$ cat src/rtl/pbus_multi_slave_bridge.sv
// pbus slave bridge fanning one 32-bit port out to NUM_CH IP register channels.
// 32-bit accesses to a 16-bit IP are issued as two beats, low half first.
module pbus_multi_slave_bridge #(
  parameter int NUM_CH  = 2,
  parameter int ADDR_W  = 16,
  parameter int IP_DW   = 16,
  parameter int CH_LSB  = 16,
  parameter int TIMEOUT = 255
) (
  input  logic                    pbus_clk,
  input  logic                    pbus_rst,
  input  logic [31:0]             pbus_addr_i,
  input  logic                    pbus_write_i,
  input  logic                    pbus_sel_i,
  input  logic                    pbus_enable_i,
  input  logic [31:0]             pbus_wdata_i,
  output logic [31:0]             pbus_rdata_o,
  output logic                    pbus_ready_o,
  output logic                    pbus_slverr_o,
  output logic [ADDR_W-1:0]       bus2ip_addr_o,
  output logic [IP_DW-1:0]        bus2ip_data_o,
  output logic [NUM_CH-1:0]       bus2ip_rd_ce_o,
  output logic [NUM_CH-1:0]       bus2ip_wr_ce_o,
  input  logic [NUM_CH*IP_DW-1:0] ip2bus_data_i,
  input  logic [NUM_CH-1:0]       ip2bus_ack_i
);

  localparam int CHW = (NUM_CH > 1) ? $clog2(NUM_CH) : 1;
  localparam int CW  = (TIMEOUT > 0) ? $clog2(TIMEOUT + 1) : 1;
  localparam logic [CW-1:0] TMAX = CW'(TIMEOUT);

  typedef enum logic [1:0] {IDLE, CE, WAIT, RESP} state_t;

  state_t state, state_n;

  logic [ADDR_W-1:0] word_q, word_n;
  logic [31:0]       wdata_q, wdata_n;
  logic              write_q, write_n;
  logic [CHW-1:0]    ch_q, ch_n;
  logic              beat_q, beat_n;
  logic              abort_q, abort_n;
  logic [CW-1:0]     cnt_q, cnt_n;
  logic [31:0]       cap_q, cap_n;

  logic [31:0]       rdata_q, rdata_n;
  logic              ready_q, ready_n;
  logic              slverr_q, slverr_n;
  logic [ADDR_W-1:0] ip_addr_q, ip_addr_n;
  logic [IP_DW-1:0]  ip_data_q, ip_data_n;
  logic [NUM_CH-1:0] rd_ce_q, rd_ce_n;
  logic [NUM_CH-1:0] wr_ce_q, wr_ce_n;

  logic              issue;
  logic              ack;
  logic              last;
  logic              tmo;
  logic              dec_err;
  logic [IP_DW-1:0]  beat_rd;

  // Address bits above the channel field must be zero so aliases are rejected.
  assign dec_err = (pbus_addr_i[1:0] != 2'b00) ||
                   ((pbus_addr_i >> CH_LSB) >= 32'(NUM_CH));

  assign ack     = ip2bus_ack_i[ch_q];
  assign beat_rd = ip2bus_data_i[ch_q*IP_DW +: IP_DW];
  assign last    = (IP_DW == 32) || beat_q;
  assign tmo     = (TIMEOUT != 0) && (cnt_q == TMAX - 1'b1);

  always_comb begin
    state_n   = state;
    word_n    = word_q;
    wdata_n   = wdata_q;
    write_n   = write_q;
    ch_n      = ch_q;
    beat_n    = beat_q;
    abort_n   = abort_q;
    cnt_n     = cnt_q;
    cap_n     = cap_q;
    rdata_n   = '0;
    ready_n   = 1'b0;
    slverr_n  = 1'b0;
    ip_addr_n = ip_addr_q;
    ip_data_n = ip_data_q;
    rd_ce_n   = '0;
    wr_ce_n   = '0;
    issue     = 1'b0;

    unique case (state)
      IDLE: begin
        if (pbus_sel_i && !pbus_enable_i) begin
          word_n  = pbus_addr_i[ADDR_W+1:2];
          wdata_n = pbus_wdata_i;
          write_n = pbus_write_i;
          ch_n    = pbus_addr_i[CH_LSB +: CHW];
          beat_n  = 1'b0;
          abort_n = 1'b0;
          cnt_n   = '0;
          cap_n   = '0;
          if (dec_err) begin
            state_n  = RESP;
            ready_n  = 1'b1;
            slverr_n = 1'b1;
          end else begin
            state_n = CE;
            issue   = 1'b1;
          end
        end
      end
      CE, WAIT: begin
        abort_n = abort_q | !pbus_sel_i;
        if (ack) begin
          if (!write_q)
            cap_n = cap_q | (32'(beat_rd) << {beat_q, 4'b0});
          if (abort_n) begin
            state_n = IDLE;
          end else if (last) begin
            state_n = RESP;
            ready_n = 1'b1;
            rdata_n = write_q ? 32'h0 : cap_n;
          end else begin
            state_n = CE;
            beat_n  = 1'b1;
            cnt_n   = '0;
            issue   = 1'b1;
          end
        end else if (state == WAIT && tmo) begin
          state_n  = abort_n ? IDLE : RESP;
          ready_n  = !abort_n;
          slverr_n = !abort_n;
        end else begin
          state_n = WAIT;
          if (state == WAIT && cnt_q != '1)
            cnt_n = cnt_q + 1'b1;
        end
      end
      RESP: state_n = IDLE;
      default: state_n = IDLE;
    endcase

    if (issue) begin
      ip_addr_n = (IP_DW == 32) ? word_n
                                : {word_n[ADDR_W-2:0], beat_n};
      ip_data_n = IP_DW'(wdata_n >> {beat_n, 4'b0});
      if (write_n) wr_ce_n = NUM_CH'(1) << ch_n;
      else         rd_ce_n = NUM_CH'(1) << ch_n;
    end
  end

  always_ff @(posedge pbus_clk or posedge pbus_rst) begin
    if (pbus_rst) begin
      state     <= IDLE;
      word_q    <= '0;
      wdata_q   <= '0;
      write_q   <= 1'b0;
      ch_q      <= '0;
      beat_q    <= 1'b0;
      abort_q   <= 1'b0;
      cnt_q     <= '0;
      cap_q     <= '0;
      rdata_q   <= '0;
      ready_q   <= 1'b0;
      slverr_q  <= 1'b0;
      ip_addr_q <= '0;
      ip_data_q <= '0;
      rd_ce_q   <= '0;
      wr_ce_q   <= '0;
    end else begin
      state     <= state_n;
      word_q    <= word_n;
      wdata_q   <= wdata_n;
      write_q   <= write_n;
      ch_q      <= ch_n;
      beat_q    <= beat_n;
      abort_q   <= abort_n;
      cnt_q     <= cnt_n;
      cap_q     <= cap_n;
      rdata_q   <= rdata_n;
      ready_q   <= ready_n;
      slverr_q  <= slverr_n;
      ip_addr_q <= ip_addr_n;
      ip_data_q <= ip_data_n;
      rd_ce_q   <= rd_ce_n;
      wr_ce_q   <= wr_ce_n;
    end
  end

  assign pbus_rdata_o   = rdata_q;
  assign pbus_ready_o   = ready_q;
  assign pbus_slverr_o  = slverr_q;
  assign bus2ip_addr_o  = ip_addr_q;
  assign bus2ip_data_o  = ip_data_q;
  assign bus2ip_rd_ce_o = rd_ce_q;
  assign bus2ip_wr_ce_o = wr_ce_q;

endmodule

$ cat config.mk
export PLATFORM = asap7
export DESIGN_NAME = pbus_multi_slave_bridge
export DESIGN_NICKNAME = d
export VERILOG_FILES = /design/src/rtl/pbus_multi_slave_bridge.sv
export SDC_FILE = /design/constraint.sdc
export NUM_CORES = 1
export LEC_CHECK = 0
export BUFFER_PORTS_ARGS = -buffer_cell BUFx3_ASAP7_75t_R
export CAP_MARGIN = 5
export CORE_UTILIZATION = 30
export CORNER = TC
export CTS_CLUSTER_SIZE = 40
export DETAILED_ROUTE_END_ITERATION = 6
export MAX_ROUTING_LAYER = M5
export PLACE_DENSITY_LB_ADDON = 0.1
export SLEW_MARGIN = 20
export SYNTH_ARGS = -nofsm -noshare
export SYNTH_HDL_FRONTEND = slang
export SYNTH_SLANG_ARGS = --single-unit
$ cat constraint.sdc
# times in ps, capacitances in fF
create_clock -name pbus_clk -period 660 [get_ports pbus_clk]
set_clock_uncertainty 15 [all_clocks]
set_input_delay 66 -clock pbus_clk [delete_from_list [all_inputs] [get_ports pbus_clk]]
set_output_delay 66 -clock pbus_clk [all_outputs]
set_load 0.5 [all_outputs]
Word level (Yosys, flattened, before mapping)
Cells that the tools add are included.
Widths: inputs -> output; s select.
- flip-flop bits (word level): 163
- logic and storage cells: 109
- output and inout port bits: 70
- input bits: 103
- muxes and demuxes: 59
- bitwise operators: 2
- add/subtract/negate cells: 1
- magnitude comparators: 2
- reduce and logical (&&, ||, !) cells: 14
- shift operators: 4
- eq/ne operators: 11
- operator list (cell ; count):
    $mux 32 ; 10
    $pmux 32 s2 ; 1
    $mux 8 ; 6
    $or 32x32->32 ; 1
    $shiftx 32x6->16 ; 1
    $shl 16x5->32 ; 1
    $shr 32x5->16 ; 1
    $mux 15 ; 2
    $mux 1 ; 22
    $mux 2 ; 11
    $ge 16x2->1 const B ; 1
    $pmux 8 s2 ; 1
    $ne 3x3->1 const B ; 4
    $pmux 1 s2 ; 5
    $add 8x1->8 const B ; 1
    $eq 8x8->1 const B ; 1
    $ne 8x8->1 const B ; 1
    $pmux 2 s3 ; 1
    $reduce_and 6->1 ; 1
    $eq 2x2->1 const B ; 2
    $ne 2x2->1 const B ; 2
    $reduce_bool 2->1 ; 2
    $logic_and 1x1->1 ; 3
    $logic_not 1->1 ; 3
    other kinds (9) ; 9

Depth between registers and ports, before layout
- depth in word-level cells: 9
- mapped depth: 10
- gate-level depth less buffers: 6

Least setup slack after synthesis
OpenSTA, ideal clock, no wires.
- path kind: in2reg
- from: input port pbus_addr_i[17]
- to: register ip_data_q[1], in the netlist bus2ip_data_o[1]
- setup time: 18.8 ps
- path buffers: 2
- data required time: 626.2 ps
- stages: 8
- data arrival time: 295.1 ps
- slack: 331.1 ps
- cell sequence: OR4x1 -> OR4x1 -> OR5x1 -> OA21x2 -> BUFx6f -> BUFx12f -> AOI211x1 -> AO21x2
- longest elaborated chain between the ends: 5
- ends and longest elaborated chain (element ; line ; text):
    from (decl) ; 12 ; input logic [31:0] pbus_addr_i,
    $ge 16x2->1 ; 62 ; ((pbus_addr_i >> CH_LSB) >= 32'(NUM_CH));
    $logic_or 1x1->1 ; 61 ; assign dec_err = (pbus_addr_i[1:0] != 2'b00) ||
    $mux 1 ; 99 ; if (dec_err) begin
    $mux 1 ; 90 ; if (pbus_sel_i && !pbus_enable_i) begin
    $pmux 1 s2 ; 88 ; unique case (state)
    to (signal assigned) ; 181 ; ip_data_q <= ip_data_n;
    to (decl) ; 49 ; logic [IP_DW-1:0] ip_data_q, ip_data_n;
Every way passes these cells.
A chain may end at the register's enable or synchronous reset.

Final worst setup path
- from: register ch_q
- to: register ip_addr_q[8], in the netlist bus2ip_addr_o[8]
- longest elaborated chain between the ends: 4
- ends and longest elaborated chain (element ; line ; text):
    from (decl) ; 39 ; logic [CHW-1:0] ch_q, ch_n;
    from (signal assigned) ; 172 ; ch_q <= ch_n;
    $mux 1 (not written as such) (2 in a row) ; 64 ; assign ack = ip2bus_ack_i[ch_q];
    $mux 1 ; 111 ; if (ack) begin
    $pmux 1 s2 ; 88 ;
    to (signal assigned) ; 180 ; ip_addr_q <= ip_addr_n;
    to (decl) ; 48 ; logic [ADDR_W-1:0] ip_addr_q, ip_addr_n;
Every way passes these cells. The select of a mux whose other input is x is not followed.

==> Implementation_results.wiki <==
{| class="wikitable"
! Metric !! Value
|-
| Outcome || finished, violations left
|-
| Failing checks || negative hold slack
|-
| Clock tree root driver cell || BUFx4_ASAP7_75t_R
|-
| Placement Rows || 70
|-
| Netlist Area Pre-Place || 109.5 um^2
|-
| Overflow left after global routing || 0
|-
| Endpoint type of the worst setup path || register
|-
| Clk buf depth || 2
|-
| Setup repair after global routing missed its margin || false
|-
| Final clock period utilization by the worst path || 75.53%
|-
| Worst path slowest cell || DFFASRHQNx1_ASAP7_75t_R
|-
| Max-cap violation count || 0
|-
| Number of instances in the synthesized netlist || 675
|-
| Number of remaining DRC errors || 0
|-
| Final Max Slew Viols || 0
|-
| Total routing resource utilization after global routing || 8.866%
|-
| Beginning of the worst register-to-register path || ch_q
|-
| Cell area after placement || 132.7 um^2
|-
| Area of all placed cells without fillers || 145.6 um^2
|-
| Starting Density || 30.38%
|-
| Topmost layer with routed signal wires || M5
|-
| Largest cells by area after synthesis || DFFASRHQNx1_ASAP7_75t_R (56%), AOI211x1_ASAP7_75t_R (5.1%), NOR2x1_ASAP7_75t_R (4.6%)
|-
| CTS tree || done
|-
| Die outline area || 445.2 um^2
|-
| Number of cells upsized or downsized after cts || 0
|-
| M2 Routed Length || 1029 um
|-
| Number of DRC violations after detailed-routing iteration 0 || 153
|-
| LEAKAGE || 99.18 nW
|-
| Kind of cell adding the most delay to the critical path || compound AO/OA/AOI/OAI gates
|-
| Fraction of the core area covered by cells at the end of the flow || between 40% and 50%
|-
| Data required time at the worst endpoint || between 700 and 800 ps
|-
| Leading area contributor after synthesis || DFFASRHQNx1_ASAP7_75t_R
|-
| Power per cell area || 7998 mW/mm^2
|-
| Synthesized flop and latch total || 163
|-
| Vert. Die Dim || 21.10 um
|-
| Worst path arrival time || 550 ps
|-
| Worst hold margin || -3.902 ps
|-
| WL M3 || 1171 um
|-
| Slew @ Worst Pin || 262.3 ps
|-
| List of cells traversed by the critical path || INVx3 > BUFx3 > AOI21x1 > OR3x1 > OA21x2 > BUFx3 > OR2x2 > OA21x2
|-
| Minimum clock period || 498.5 ps
|-
| Inserted Diodes || 0
|-
| M4 wire len || 143 um
|-
| Maximum number of pins on one net before global-route repair || 86
|-
| Critical Path Source || ch_q
|-
| Final #Nets || ~1.2k
|-
| Area share of the largest cell type after synthesis || 56.45%
|-
| Netlist cell types || 36
|-
| Most used DFF post-synth || DFFASRHQNx1_ASAP7_75t_R
|-
| Sink Count || 163
|-
| CTS buffer count || 17
|-
| Fraction of final layout cells with drive strength greater than 1 || 38.29%
|-
| Core box area || 360.3 um^2
|-
| Number of hold violations in the final report || 1
|-
| Setup Total Neg Slack || 0 ps
|-
| Ports placed on the boundary || 173
|-
| Number of buffer cells added on primary ports || about 170
|-
| Maximum fanout along the worst path || 29
|-
| First-pass GRT wire length || ~3800 um
|-
| Width of the chip || about 21 um
|-
| Insertion delay of the later-clocked pin in the worst-skew pair || 87 ps
|-
| Worst setup path class || reg -> reg
|-
| Final HPWL DP || 1683 um
|-
| Setup crit start kind || register
|-
| Antenna Nets Post-Route || 0
|-
| Average via count per standard cell || about 6
|-
| Hold/Removal Path Class || in -> async
|-
| Ys Warns || 1
|-
| Share of flip-flops with an asynchronous set or reset after synthesis || between 90% and 100%
|-
| Sequential fraction of the synthesis area || 56.45%
|-
| Mean routed wirelength per cell || 1.958 um
|-
| Maximum frequency from static timing analysis || 2.006 GHz
|-
| Final weighted congestion of routability-driven global placement || a little under 0.6
|-
| Count of TritonRoute iterations in the first routing pass || 4
|-
| Max incr delay on CP || between 100 and 150 ps
|-
| Buffer and inverter count on the worst path || 3
|-
| Post-synthesis to final-layout area growth || 33.05%
|-
| Worst slew margin || between 15 and 20%
|-
| IR Drop Worst-Case VDD || 2.911 mV
|-
| Setup violation total in the final timing report || 0
|-
| Mean area per synthesized cell || 0.1622 um^2
|-
| Depth of the CTS H-tree || 4
|-
| Clock transition at the register clock pins on the worst setup and hold paths after CTS || 18 ps
|-
| Detailed Route WL || 2447 um
|-
| Overall via count from detail_route || ~7.6k
|-
| Via count of the first global-routing pass || 7127
|}
## cells in the mapped netlist (6+ instances only)
master / n
NOR2x1_ASAP7_75t_R: 58
INVx1_ASAP7_75t_R: 102
NAND2x1_ASAP7_75t_R: 23
OAI22x1_ASAP7_75t_R: 23
AO21x1_ASAP7_75t_R: 50
OA21x2_ASAP7_75t_R: 26
AND3x1_ASAP7_75t_R: 8
BUFx2_ASAP7_75t_R: 15
AO21x2_ASAP7_75t_R: 10
AOI211x1_ASAP7_75t_R: 32
DFFASRHQNx1_ASAP7_75t_R: 163
OR2x2_ASAP7_75t_R: 23
BUFx3_ASAP7_75t_R: 20
OR4x1_ASAP7_75t_R: 6
AND2x2_ASAP7_75t_R: 23
OR3x1_ASAP7_75t_R: 11
OAI21x1_ASAP7_75t_R: 22
OA211x2_ASAP7_75t_R: 18
AOI21x1_ASAP7_75t_R: 19
## cell usage in the layout (no fill, tap or decap), drive strengths merged, types with 24 or more instances in the layout
master,count
NOR2,58
TIEHI,163
AND2,24
BUF,304
AO21,60
INV,115
OA21,26
AOI211,32
DFFASRHQN,163
## registers in the layout, summed over array words and instances, names as in the netlist
register	flops
pbus_slverr_o	1
bus2ip_rd_ce_o	2
bus2ip_data_o	16
bus2ip_wr_ce_o	2
wdata_q	32
write_q	1
abort_q	1
pbus_ready_o	1
cap_q	32
word_q	15
cnt_q	8
pbus_rdata_o	32
ch_q	1
state	2
beat_q	1
bus2ip_addr_o	16
## worst min-delay path: stages
cell	delay, ps
BUFx2_ASAP7_75t_R	15
BUFx3_ASAP7_75t_R	18
INVx4_ASAP7_75t_R	42
## metal layers
layer | global-route usage [%] | vias to the layer above
M7 | - | -
M6 | - | 0
M5 | 2.446 | 0
M4 | 2.478 | 106
M3 | 13.07 | 312
M2 | 15.54 | 4308
M1 | - | 2893
## where the power goes
group	leakage, nW	internal (mW)	switching [mW]
Sequential	26.4	0.395	0.0614
Clock	7.45	0.137	0.123
Combinational	65.3	0.216	0.232
## final cells by class
| class | count | area, um^2 |
|---|---|---|
| fillers | 1812 | 214.6 |
| flip-flops and latches | 163 | 61.79 |
| multi-input cells | 364 | 39.07 |
| repair buffers | 283 | 23.43 |
| tie cells | 163 | 7.130 |
| inverters | 105 | 4.695 |
| clock buffers | 21 | 4.097 |
| well taps | 140 | 4.082 |
| clock inverters | 11 | 1.327 |
## timing repair
item,in CTS,in global routing
setup buffers,0,0
hold buffers,90,13
hold endpoints to repair,80,14
## path summary, 6_finish.rpt
kind / cells after the start / slack (ps) / to
max in group asynchronous: 4 / 487 / wdata_q[27]
worst min-delay path: 3 / -4 / cap_q[29]
worst min register to register: 1 / 39 / word_q[14]
worst max register to register: 8 / 162 / bus2ip_addr_o[8]
worst max-delay path: 8 / 162 / bus2ip_addr_o[8]
min in group pbus_clk: 4 / 5 / wdata_q[14]
## metrics by stage
step	power, mW	cells	setup WS [ps]	hold slack, ps
after global placement	0.9058	1115	164.6	39.33
after CTS	1.176	1237	152.8	0.01901
after detailed placement	0.9061	1115	156.9	39.50
after floorplan	0.8107	837	135.5	37.49
after global routing	1.212	1250	132.7	0.1043
final	1.165	1250	161.5	-3.902
## logic make-up after synthesis
kind of cell / count (synthesis) / share of synthesized area, %
flip-flops: 163 / 56.45
AND/OR/NAND/NOR: 156 / 12.67
XOR/XNOR: 3 / 0.4396
other: 1 / 0.03996
buffers and inverters: 147 / 7.806
AO/OA/AOI/OAI: 205 / 22.59
Note: power is estimated with default switching activity, not from simulation.
